==> src/rtl/stereo_pkg.sv <==
// Shared types and defaults for the stereo census / matching-cost path.
package stereo_pkg;

    localparam int IMG_WIDTH_DEF  = 256;
    localparam int IMG_HEIGHT_DEF = 256;
    localparam int DATA_W_DEF     = 8;
    localparam int CENSUS_W       = 8;

    typedef enum logic [1:0] {IDLE, RUN, DONE} state_t;

    typedef logic [CENSUS_W-1:0] census_t;

    // Raster position (0..8, centre = 4) feeding census bit b; bit7 is r1c0.
    function automatic int nb_idx(input int b);
        return ((7 - b) < 4) ? (7 - b) : (8 - b);
    endfunction

endpackage

==> src/rtl/census_cmp3x3.sv <==
// Combinational 3x3 census: nine raster-ordered pixels in, eight neighbour bits out.
// Optional CENSUS_THRESH_EN: a bit is set only when centre exceeds neighbour by more than CENSUS_THRESH.
module census_cmp3x3
    import stereo_pkg::*;
#(
    parameter int DATA_W = DATA_W_DEF
`ifdef CENSUS_THRESH_EN
    ,parameter int CENSUS_THRESH = 2
`endif
) (
    input  logic [8:0][DATA_W-1:0] win,
    output census_t                census
);

    logic [DATA_W-1:0] ctr;
    assign ctr = win[4];

`ifdef CENSUS_THRESH_EN
    localparam logic [DATA_W:0] THR = (DATA_W+1)'(CENSUS_THRESH);
`endif

    for (genvar b = 0; b < CENSUS_W; b++) begin : g_bit
        localparam int IDX = nb_idx(b);
`ifdef CENSUS_THRESH_EN
        // Extra bit carries the borrow so a neighbour brighter than centre never sets the bit.
        logic [DATA_W:0] diff;
        assign diff      = {1'b0, ctr} - {1'b0, win[IDX]};
        assign census[b] = !diff[DATA_W] && (diff > THR);
`else
        assign census[b] = win[IDX] < ctr;
`endif
    end

endmodule

==> src/rtl/left_census_window.sv <==
// Left-image 3x3 sliding window + census; throttles the line-buffer reader via o_read_request.
// Optional CENSUS_THRESH_EN adds parameter CENSUS_THRESH (see census_cmp3x3).
module left_census_window
    import stereo_pkg::*;
#(
    parameter int IMG_WIDTH  = IMG_WIDTH_DEF,
    parameter int IMG_HEIGHT = IMG_HEIGHT_DEF,
    parameter int DATA_W     = DATA_W_DEF,
    parameter int REQ_SLACK  = 3
`ifdef CENSUS_THRESH_EN
    ,parameter int CENSUS_THRESH = 2
`endif
) (
    input  logic                clk,
    input  logic                rst,
    input  logic [DATA_W-1:0]   i_row1,
    input  logic [DATA_W-1:0]   i_row2,
    input  logic [DATA_W-1:0]   i_row3,
    input  logic                i_valid,
    input  logic                i_ready,
    output logic                o_read_request,
    output logic [CENSUS_W-1:0] o_census,
    output logic [DATA_W-1:0]   o_center,
    output logic                o_valid,
    output logic                o_line_end,
    output logic                o_frame_end
);

    localparam int STAGES = 1;
    localparam int COL_W  = (IMG_WIDTH  > 1) ? $clog2(IMG_WIDTH)  : 1;
    localparam int ROW_W  = (IMG_HEIGHT > 1) ? $clog2(IMG_HEIGHT) : 1;

    // Request is registered, so downstream always sees at least one trailing code.
    if (IMG_WIDTH < 3 || IMG_HEIGHT < 1 || REQ_SLACK < 1) begin : g_bad_cfg
        $error("left_census_window: unsupported configuration");
    end

    state_t            state, state_nxt;
    logic [COL_W-1:0]  col;
    logic [ROW_W-1:0]  row;
    logic [STAGES:0]   vld_pipe;

    // Two stored columns per row; the incoming triple is the third (newest) column.
    logic [1:0][DATA_W-1:0] h1, h2, h3;
    logic [8:0][DATA_W-1:0] win;
    census_t                census_nxt;

    logic accept, line_last, win_done, frame_last;

    assign accept     = i_valid && (state != DONE);
    assign line_last  = (col == COL_W'(IMG_WIDTH - 1));
    assign win_done   = accept && (col >= COL_W'(2));
    assign frame_last = accept && line_last && (row == ROW_W'(IMG_HEIGHT - 1));
    assign vld_pipe[0] = win_done;
    assign o_valid     = vld_pipe[STAGES];

    assign win = {i_row3, h3[0], h3[1],
                  i_row2, h2[0], h2[1],
                  i_row1, h1[0], h1[1]};

    census_cmp3x3 #(
        .DATA_W        (DATA_W)
`ifdef CENSUS_THRESH_EN
        ,.CENSUS_THRESH(CENSUS_THRESH)
`endif
    ) u_cmp (
        .win    (win),
        .census (census_nxt)
    );

    always_comb begin
        state_nxt = state;
        case (state)
            IDLE:    if (i_valid) state_nxt = RUN;
            RUN:     if (frame_last) state_nxt = DONE;
            DONE:    state_nxt = IDLE;
            default: state_nxt = IDLE;
        endcase
    end

    always_ff @(posedge clk or negedge rst) begin
        if (!rst) begin
            state          <= IDLE;
            col            <= '0;
            row            <= '0;
            h1             <= '0;
            h2             <= '0;
            h3             <= '0;
            vld_pipe[STAGES:1] <= '0;
            o_census       <= '0;
            o_center       <= '0;
            o_line_end     <= 1'b0;
            o_frame_end    <= 1'b0;
            o_read_request <= 1'b0;
        end else begin
            state              <= state_nxt;
            vld_pipe[STAGES:1] <= vld_pipe[STAGES-1:0];
            o_line_end         <= win_done && line_last;
            o_frame_end        <= (state == DONE);
            o_read_request     <= (state_nxt == RUN) && i_ready;

            if (accept) begin
                h1 <= {h1[0], i_row1};
                h2 <= {h2[0], i_row2};
                h3 <= {h3[0], i_row3};
                if (line_last) begin
                    col <= '0;
                    row <= row + ROW_W'(1);
                end else begin
                    col <= col + COL_W'(1);
                end
            end

            if (win_done) begin
                o_census <= census_nxt;
                o_center <= h2[0];
            end

            if (state == DONE) begin
                col <= '0;
                row <= '0;
            end
        end
    end

endmodule

==> config.mk <==
export PLATFORM = ihp-sg13g2
export DESIGN_NAME = left_census_window
export DESIGN_NICKNAME = d
export VERILOG_FILES = /design/src/rtl/stereo_pkg.sv /design/src/rtl/census_cmp3x3.sv /design/src/rtl/left_census_window.sv
export SDC_FILE = /design/constraint.sdc
export NUM_CORES = 1
export LEC_CHECK = 0
export BUFFER_PORTS_ARGS = -buffer_cell sg13g2_buf_2
export CAP_MARGIN = 15
export CELL_PAD_IN_SITES_DETAIL_PLACEMENT = 1
export CELL_PAD_IN_SITES_GLOBAL_PLACEMENT = 1
export CORE_ASPECT_RATIO = 0.9
export CORE_MARGIN = 22
export CORE_UTILIZATION = 50
export DETAILED_ROUTE_END_ITERATION = 6
export PLACE_DENSITY_LB_ADDON = 0.1
export SLEW_MARGIN = 25
export SYNTH_ARGS = -nofsm -noshare
export SYNTH_HDL_FRONTEND = slang
export SYNTH_HIERARCHICAL = 1
export SYNTH_SLANG_ARGS = --single-unit
==> constraint.sdc <==
create_clock -name clk -period 2.1 [get_ports clk]
set_input_delay 0.105 -clock clk [delete_from_list [all_inputs] [get_ports clk]]
set_output_delay 0.105 -clock clk [all_outputs]
set_load 0.02 [all_outputs]
==> impl_metrics.ini, run 1 <==
[logic_synthesis]
syn-cell-area_um2 = 8120
syn_nets = 455
seq_area_frac_synth = 0.519
syn_inst = 427
synth_area_per_cell_um2 = 19.0
yosysWarningCount = 4
ys_ff_latch = 86
synth.distinct_cells = 33

[final_layout]
seqCellArea_um2 = 4210
mostFrequentLayoutCells = dfrbpq_1 (86), mux2_1 (66), buf_2 (48)
multi_input_area_um2 = 3480
fillers = 970
layout_commonest_cell = dfrbpq_1
area_growth_pct = 16.3
antenna_cells = 0
final_nets = 570
drive_gt1_frac = 0.125

[pwr]
powerDensity_nw_per_um2 = 477
power.total_mw = 4.51
leakagePower_nw = 400
ir_worst_vdd_mv = 3.27

[global_route]
grt_usage = 0.0707
grt_max_degree = 17
grt_overflow = 0
antenna_found_initial = 0
grt_pass1_vias = 3760
grt_pass1_wl_um = 23700

[floorplanning]
die_h_um = 165
pin_count = 48
fp.dieW_um = 178
coreArea_um2 = 15700
initial_core_util = 0.517
tap_cells = 0
core.rowCount = 31
die_area_um2 = 29400

[setup_path]
critPathArrivalTime_ns = 1.74
r2r_slack_ns = 0.57
worstSetupPathType = reg -> reg
crit_fanout = 8
startpoint_type = flop
cpMaxStageDelayCell = dfrbpq_1
cpPeakStageDelay_ns = 0.23
path_cells = buf_1 -> buf_1 -> nor2b_1 -> a221oi_1 -> a221oi_1 -> o21ai_1 -> a221oi_1 -> or3_1 -> mux2_1
worstSetupEndpointType = flop
worstPathRequired_ns = 2.32
critical_path.most_common_cell = a221oi_1

[sta]
fmax_mhz = 656
post-route-period-util = 0.726
slew_headroom = 0.888
finalSetupTns_ns = 0
hold_violations = 0
drv_fanout = 1
worstMarginPinSlew_ns = 0.282
rsz0062_at_grt = false
slew_violations = 0
clock_skew_ns = 0.00574
min_period_ns = 1.53
finalSetupViolCount = 0

[clock_tree]
cts_buffers = 17
cts_num_sinks = 86
cts_tree = built
clock_latency_ns = 0.34
cts.repair_timing.setup_buffer_count = 0
cts_buffer_depth = 2
cts.clk_slew.worst_paths_ns = 0.03
h-tree-depth = 4
ctsRootBufferMaster = buf_4
cts_resized = 0

[drt]
wl_um = 14600
post_drt_wl_per_cell_um = 26.6
postRouteAntennaNets = 0
viasPerCell = 6.24
drt_iter0_drc = 158
drc = 0
vias = 3430
first_pass_iters = 5

[run_status]
violations = max-fanout violations
status = complete, but fails checks

[placement]
dpl.hpwl_um = 11100
gp_congestion = 0.489
portBuffers = 47

[worst_hold_path]
hp-class = in -> reg

[job]
maxCapViolCount = 0
what timing repair did:
| action | 4_1_cts | 5_1_grt |
|---|---|---|
| hold endpoints to repair | 26 | 0 |
| setup endpoints to repair | 0 | 0 |
| hold buffers | 26 | 0 |
synthesized netlist by cell type:
cell type	n	share of area
a21o_1	9	0.014
a21oi_1	6	0.0067
a221oi_1	19	0.034
a22oi_1	2	0.0027
and2_1	1	0.0011
and3_1	2	0.0031
and4_1	3	0.0054
buf_1	6	0.0054
buf_16	1	0.0056
buf_2	1	0.0011
buf_4	5	0.0089
buf_8	4	0.012
dfrbpq_1	86	0.52
inv_1	26	0.017
inv_2	1	0.00089
inv_4	1	0.0013
mux2_1	66	0.15
nand2_1	20	0.018
nand2b_1	23	0.026
nand2b_2	1	0.0018
nand3_1	10	0.011
nand4_1	6	0.0080
nor2_1	32	0.029
nor2b_1	20	0.022
nor3_1	13	0.015
nor3_2	1	0.0020
nor4_1	2	0.0027
o21ai_1	38	0.042
or2_1	2	0.0022
or3_1	4	0.0063
or4_1	1	0.0018
xnor2_1	3	0.0054
xor2_1	12	0.021
cells by family (layout without fill, tap and decap cells):
kind of cell / Yosys count / after routing / share of synthesized area
multiplexers: 66 / 66 / 0.147
AO/OA/AOI/OAI: 74 / 74 / 0.0999
flip-flops: 86 / 86 / 0.519
buffers and inverters: 45 / 168 / 0.0523
XOR/XNOR: 15 / 15 / 0.0268
AND/OR/NAND/NOR: 141 / 141 / 0.155
registers in the layout, indices dropped and copies added (netlist names):
signal	count
o_line_end	1
h1	16
o_census	8
state	2
h3	16
o_valid	1
h2	16
o_center	8
o_read_request	1
col	8
o_frame_end	1
row	8
layer usage:
metal | GRT usage | routed length [um]
Metal2 | 0.169 | 7490
Metal3 | 0.120 | 6940
Metal4 | 0 | 191
Metal5 | 0 | 8
critical path: cells and delay by family, from the launching register on:
family	cells	cell delay [ns]
flip-flops	1	0.23
AO/OA/AOI/OAI	4	0.47
buffers and inverters	2	0.34
multiplexers	1	0.10
AND/OR/NAND/NOR	2	0.26
path summary, 6_finish.rpt:
kind	start	to	cells after the start
hold / removal	i_valid	o_read_request	3
min in group asynchronous	rst	h3[10]	2
hold reg to reg	state[1]	state[1]	1
setup reg to reg	h2[2]	o_census[5]	9
max in group asynchronous	rst	o_census[5]	5
setup / recovery	h2[2]	o_census[5]	9
power breakdown:
group | total (mW) | switching, mW | internal, mW
registers | 2.72 | 0.149 | 2.57
clock network | 1.02 | 0.430 | 0.589
logic | 0.769 | 0.372 | 0.397
layout make-up:
cell class / instances / share of cell area
sequential: 86 / 0.446
multi-input combinational: 296 / 0.369
timing repair buffer: 113 / 0.121
clock buffer: 17 / 0.0415
inverter: 28 / 0.0169
clock inverter: 10 / 0.00576
metrics by stage:
stage | utilization | instance area [um^2] | setup WS (ns) | hold slack (ns) | instances
floorplan | - | 8120 | 0.952 | 0.196 | 427
global placement | 0.546 | 8570 | 0.644 | 0.267 | 497
finish | 0.602 | 9440 | 0.575 | 0.0303 | 550
detailed placement | 0.546 | 8570 | 0.584 | 0.268 | 497
CTS | 0.602 | 9440 | 0.559 | 0.0179 | 550
global route | 0.602 | 9440 | 0.451 | 0.0466 | 550
No activity file was read; power rests on OpenSTA's default activity.
==> inputs of run 2 (changes only) <==
--- a/config.mk
+++ b/config.mk
@@ -11,7 +11,7 @@
 export CELL_PAD_IN_SITES_GLOBAL_PLACEMENT = 1
 export CORE_ASPECT_RATIO = 0.9
 export CORE_MARGIN = 22
-export CORE_UTILIZATION = 50
+export CORE_UTILIZATION = 44
 export DETAILED_ROUTE_END_ITERATION = 6
 export PLACE_DENSITY_LB_ADDON = 0.1
 export SLEW_MARGIN = 25
==> constraint.sdc (replaced) <==
create_clock -name clk -period 1.3 [get_ports clk]
set_input_delay 0.065 -clock clk [delete_from_list [all_inputs] [get_ports clk]]
set_output_delay 0.065 -clock clk [all_outputs]
set_load 0.02 [all_outputs]
==> impl_metrics.ini, run 2 (same netlist as run 1, synthesis figures left out) <==
[run_status]
status = complete, but fails checks
violations = max-fanout violations

[setup_path]
crit_fanout = 7
worstSetupEndpointType = flop
worstPathRequired_ns = 1.48
cp_top_family = compound AO/OA/AOI/OAI gates
cpMaxStageDelayCell = dfrbpq_2
path_cells = buf_4 -> nand2b_1 -> a21o_1 -> and3_1 -> a221oi_1 -> o21ai_1 -> o21ai_1 -> mux2_1
critical_path.most_common_cell = o21ai_1
startpoint_type = flop
worstSetupPathType = reg -> reg
path_buf_inv = 1
cpPeakStageDelay_ns = 0.21
critPathArrivalTime_ns = 1.41

[sta]
setup_ws_ns = 0.0704
holdWs_ns = 0.0486
finalSetupViolCount = 0
clock_skew_ns = 0.00398
rsz0062_at_grt = true
min_period_ns = 1.23
fmax_mhz = 813
post-route-period-util = 0.946
slew_violations = 0
drv_fanout = 1
slew_headroom = 0.896
hold_violations = 0
worstMarginPinSlew_ns = 0.261

[floorplanning]
tap_cells = 0
initial_core_util = 0.455
coreArea_um2 = 17800
die_area_um2 = 32400
fp.dieW_um = 187
die_h_um = 173
core.rowCount = 33
pin_count = 48

[drt]
maxUsedRoutingLayer = Metal5
postRouteAntennaNets = 0
drt_iter0_drc = 124
metal3_length_um = 8230
metal2_length_um = 8300
vias = 3582
post_drt_wl_per_cell_um = 29.6
viasPerCell = 6.33
first_pass_iters = 4
wl_um = 16700
drc = 0
dr_wl_metal4_um = 198

[placement]
dp_slack_ns = 0.00716
portBuffers = 47
dpl.hpwl_um = 12400
place_area_um2 = 8770
gp_congestion = 0.479

[pwr]
powerDensity_nw_per_um2 = 848
power.total_mw = 8.51
leakagePower_nw = 511
ir_worst_vdd_mv = 7.03

[final_layout]
reg.largest.list = h1 x16, h2 x16, h3 x16
fin_area_um2 = 10000
final_util = 0.563
final_nets = 586
mostFrequentLayoutCells = dfrbpq_1 (84), mux2_1 (66), buf_2 (56)
area_growth_pct = 23.7
layout_commonest_cell = dfrbpq_1
antenna_cells = 0
drive_gt1_frac = 0.155

[clock_tree]
h-tree-depth = 4
cts_num_sinks = 86
cts_tree = built
ctsRootBufferMaster = buf_8
cts_buffers = 17
clock_latency_ns = 0.30
cts.clk_slew.worst_paths_ns = 0.03
cts_buffer_depth = 2

[worst_hold_path]
hp-class = in -> reg

[global_route]
grt_overflow = 0
grt_pass1_vias = 3956
grt_max_degree = 17
grt_pass1_wl_um = 26300
antenna_found_initial = 0
grt_usage = 0.0714

[job]
maxCapViolCount = 0
## run 2: changes by cell type in the layout (fill, tap and decap cells not counted)
cell | before | now
buf_16 | 0 | 16
buf_4 | 1 | 2
dfrbpq_1 | 86 | 84
buf_8 | 16 | 7
inv_2 | 1 | 2
dlygate4sd3_1 | 26 | 25
buf_2 | 48 | 56
buf_1 | 39 | 40
inv_1 | 36 | 35
dfrbpq_2 | 0 | 2
## run 2: layout make-up
class,count,area [um^2]
clock inverter,10,54.4
sequential,86,4220
multi-input combinational,296,3480
timing repair buffer,129,1380
inverter,28,161
clock buffer,17,749
fill,1118,7800
## run 2: tightest hold or removal path, stage by stage
cell	delay [ns]
buf_2	0.09
nor2_1	0.10
nor3_1	0.05
## run 2: power by group
| part | switching [mW] | total (mW) | internal (mW) |
|---|---|---|---|
| registers | 0.249 | 4.41 | 4.16 |
| logic | 0.646 | 1.34 | 0.696 |
| clock network | 0.897 | 2.76 | 1.86 |
| total | 1.79 | 8.51 | 6.72 |
## run 2: timing repair
| item | CTS | global route |
|---|---|---|
| hold endpoints to repair | 25 | 0 |
| setup buffers | 0 | 4 |
| hold buffers | 25 | 0 |
| pin swaps | 2 | 3 |
| gates resized for setup | 2 | 7 |
| setup endpoints to repair | 2 | 4 |
## run 2: worst paths after layout
kind	start	to	slack, ns	depth (start not counted)
worst max-delay path	h2[2]	o_census[3]	0.07	8
worst min-delay path	i_valid	state[0]	0.05	3
worst max register to register	h2[2]	o_census[3]	0.07	8
worst min register to register	state[1]	state[1]	0.29	1
max in group asynchronous	rst	o_center[5]	0.84	3
min in group asynchronous	rst	o_center[0]	0.10	2
## run 2: stage by stage
stage | TNS, ns | instances
floorplan | 0 | 427
global placement | 0 | 510
detailed placement | 0 | 510
CTS | 0 | 562
global route | -0.000597 | 566
finish | 0 | 566
## run 2: per-layer routing
metal | GRT usage | vias to the layer above
Metal1 | - | 1839
Metal2 | 0.161 | 1705
Metal3 | 0.127 | 35
Metal4 | 0.000676 | 3
Metal5 | 0 | -
==> inputs of run 3 (changes only) <==
--- a/config.mk
+++ b/config.mk
@@ -5,13 +5,14 @@
 export SDC_FILE = /design/constraint.sdc
 export NUM_CORES = 1
 export LEC_CHECK = 0
-export BUFFER_PORTS_ARGS = -buffer_cell sg13g2_buf_2
+export ABC_AREA = 1
+export BUFFER_PORTS_ARGS = -buffer_cell sg13g2_buf_4
 export CAP_MARGIN = 15
 export CELL_PAD_IN_SITES_DETAIL_PLACEMENT = 1
 export CELL_PAD_IN_SITES_GLOBAL_PLACEMENT = 1
 export CORE_ASPECT_RATIO = 0.9
 export CORE_MARGIN = 22
-export CORE_UTILIZATION = 44
+export CORE_UTILIZATION = 42
 export DETAILED_ROUTE_END_ITERATION = 6
 export PLACE_DENSITY_LB_ADDON = 0.1
 export SLEW_MARGIN = 25
==> constraint.sdc (replaced) <==
create_clock -name clk -period 1.1 [get_ports clk]
set_input_delay 0.055 -clock clk [delete_from_list [all_inputs] [get_ports clk]]
set_output_delay 0.055 -clock clk [all_outputs]
set_load 0.02 [all_outputs]
==> impl_metrics.ini, run 3 <==
[clock_tree]
cts.clk_slew.worst_paths_ns = 0.03
cts_buffers = 17
cts_tree = built
cts_buffer_depth = 2
h-tree-depth = 4
ctsRootBufferMaster = buf_8
cts_num_sinks = 86
clock_latency_ns = 0.31

[final_layout]
drive_gt1_frac = 0.229
final_util = 0.577
fillers = 1271
reg.largest.list = h1 x16, h2 x16, h3 x16
layout_commonest_cell = inv_1
area_growth_pct = 33.4
fin_area_um2 = 10900
seqCellArea_um2 = 4220
mostFrequentLayoutCells = inv_1 (91), nand2_1 (82), dfrbpq_1 (81)
antenna_cells = 0
multi_input_area_um2 = 3300
final_nets = 742

[sta]
worstMarginPinSlew_ns = 0.229
rsz0062_at_grt = true
setup_ws_ns = -0.00543
min_period_ns = 1.11
post-route-period-util = 1.00
finalSetupViolCount = 1
slew_headroom = 0.909
clock_skew_ns = 0.0147
drv_fanout = 1
hold_violations = 0
slew_violations = 0
fmax_mhz = 905

[setup_path]
worstSetupEndpointType = flop
worstPathRequired_ns = 1.28
path_cells = nand2_2 -> nor3_2 -> nand4_1 -> nor3_2 -> buf_2 -> buf_8 -> nand3_1 -> nand2_1
cp_top_family = simple AND/OR/NAND/NOR gates
startpoint_type = flop
reg2reg_from = col[1]
crit_fanout = 8
path_buf_inv = 2
cpMaxStageDelayCell = dfrbpq_1
critical_path.most_common_cell = nor3_2
critPathArrivalTime_ns = 1.29
worstSetupPathType = reg -> reg
crit_start = col[1]
cpPeakStageDelay_ns = 0.19

[global_route]
grt_pass1_vias = 4223
antenna_found_initial = 0
grt_max_degree = 17
grt_overflow = 0
grt_usage = 0.0699
grt_pass1_wl_um = 27200

[logic_synthesis]
ys_top_cells_by_count = nand2_1 (112), dfrbpq_1 (86), inv_1 (85), nor2_1 (57), a21oi_1 (49)
syn_nets = 580
synth-main-ff-cell = dfrbpq_1
yosys.area.top_type = dfrbpq_1
synth.distinct_cells = 33
ys_ff_latch = 86
yosysMostFrequentCell = nand2_1
seq_area_frac_synth = 0.518
syn-cell-area_um2 = 8140
synth_top_area_share = 0.518
yosysWarningCount = 4
synth_area_leaders = dfrbpq_1 (52%), nand2_1 (10%), inv_1 (5.7%)
synth_area_per_cell_um2 = 14.7
syn_inst = 552

[placement]
gp_congestion = 0.482
place_area_um2 = 9180
dpl.hpwl_um = 12600
portBuffers = 47

[floorplanning]
die_h_um = 176
coreArea_um2 = 18800
core.rowCount = 34
fp.dieW_um = 191
pin_count = 48
initial_core_util = 0.432
die_area_um2 = 33600
tap_cells = 0

[worst_hold_path]
hp-class = in -> async

[job]
maxCapViolCount = 0

[pwr]
power.total_mw = 9.72
leakagePower_nw = 505
powerDensity_nw_per_um2 = 896
ir_worst_vdd_mv = 16.0

[drt]
drc = 0
post_drt_wl_per_cell_um = 24.0
postRouteAntennaNets = 0
vias = 3988
drt_iter0_drc = 163
viasPerCell = 5.52
wl_um = 17300
first_pass_iters = 4

[run_status]
status = complete, but fails checks
violations = max-fanout violations, negative setup slack
run 3: changes by cell type after synthesis, sizes merged, moves of 7 or more:
cell | before | now
nand2b | 24 | 13
mux2 | 66 | 8
nand2 | 20 | 117
nor3 | 14 | 7
nor2b | 20 | 5
a221oi | 19 | 0
inv | 28 | 91
nor2 | 32 | 58
xor2 | 12 | 4
a22oi | 2 | 31
a21o | 9 | 0
a21oi | 6 | 50
run 3: kinds of logic after synthesis:
family / after synthesis / synth area share
AOI/OAI and AO/OA: 121 / 0.142
xor gates and xnor gates: 6 / 0.0107
muxes: 8 / 0.0178
and+or+nand+nor: 219 / 0.213
buffers and inverters: 112 / 0.0981
DFF: 86 / 0.518
run 3: layout make-up:
| cell class | count | share of cell area |
|---|---|---|
| Sequential cell | 86 | 0.389 |
| Timing Repair Buffer | 164 | 0.184 |
| Multi-Input combinational cell | 354 | 0.304 |
| Clock inverter | 10 | 0.00502 |
| Inverter | 91 | 0.0490 |
| Clock buffer | 17 | 0.0691 |
run 3: timing repair:
action / CTS / global route
hold endpoints to repair: 26 / 0
setup buffers: 0 / 20
setup endpoints to repair: 9 / 23
pin swaps: 0 / 19
gates resized for setup: 6 / 65
hold buffers: 26 / 0
run 3: power breakdown:
group	internal (mW)	total, mW	switching (mW)
logic	0.754	1.56	0.809
registers	4.74	4.93	0.197
clock network	2.20	3.22	1.02
total	7.69	9.72	2.02
run 3: per-stage QoR:
step / instances / TNS, ns / setup slack (ns) / hold slack [ns]
floorplan: 552 / 0 / 0.0994 / 0.144
global placement: 648 / 0 / 0.0548 / 0.212
detailed placement: 650 / -0.829 / -0.181 / 0.212
CTS: 702 / 0 / 0.00173 / 0.0631
global route: 722 / -0.552 / -0.0611 / 0.0506
finish: 722 / -0.00543 / -0.00543 / 0.0741
run 3: routing by layer:
metal	track usage	wire, um	up-vias
Metal5	0	0	-
Metal4	0.000667	355	0
Metal3	0.0989	6510	50
Metal2	0.191	10500	1771
Metal1	-	-	2167
run 3: worst paths after layout:
check / to / slack [ns] / cells past startpoint
max in group asynchronous: h1[6] / 0.73 / 3
worst min-delay path: state[1] / 0.07 / 2
worst min register to register: state[1] / 0.28 / 1
worst max register to register: row[5] / -0.005 / 8
worst max-delay path: row[5] / -0.005 / 8
min in group clk: state[1] / 0.28 / 1
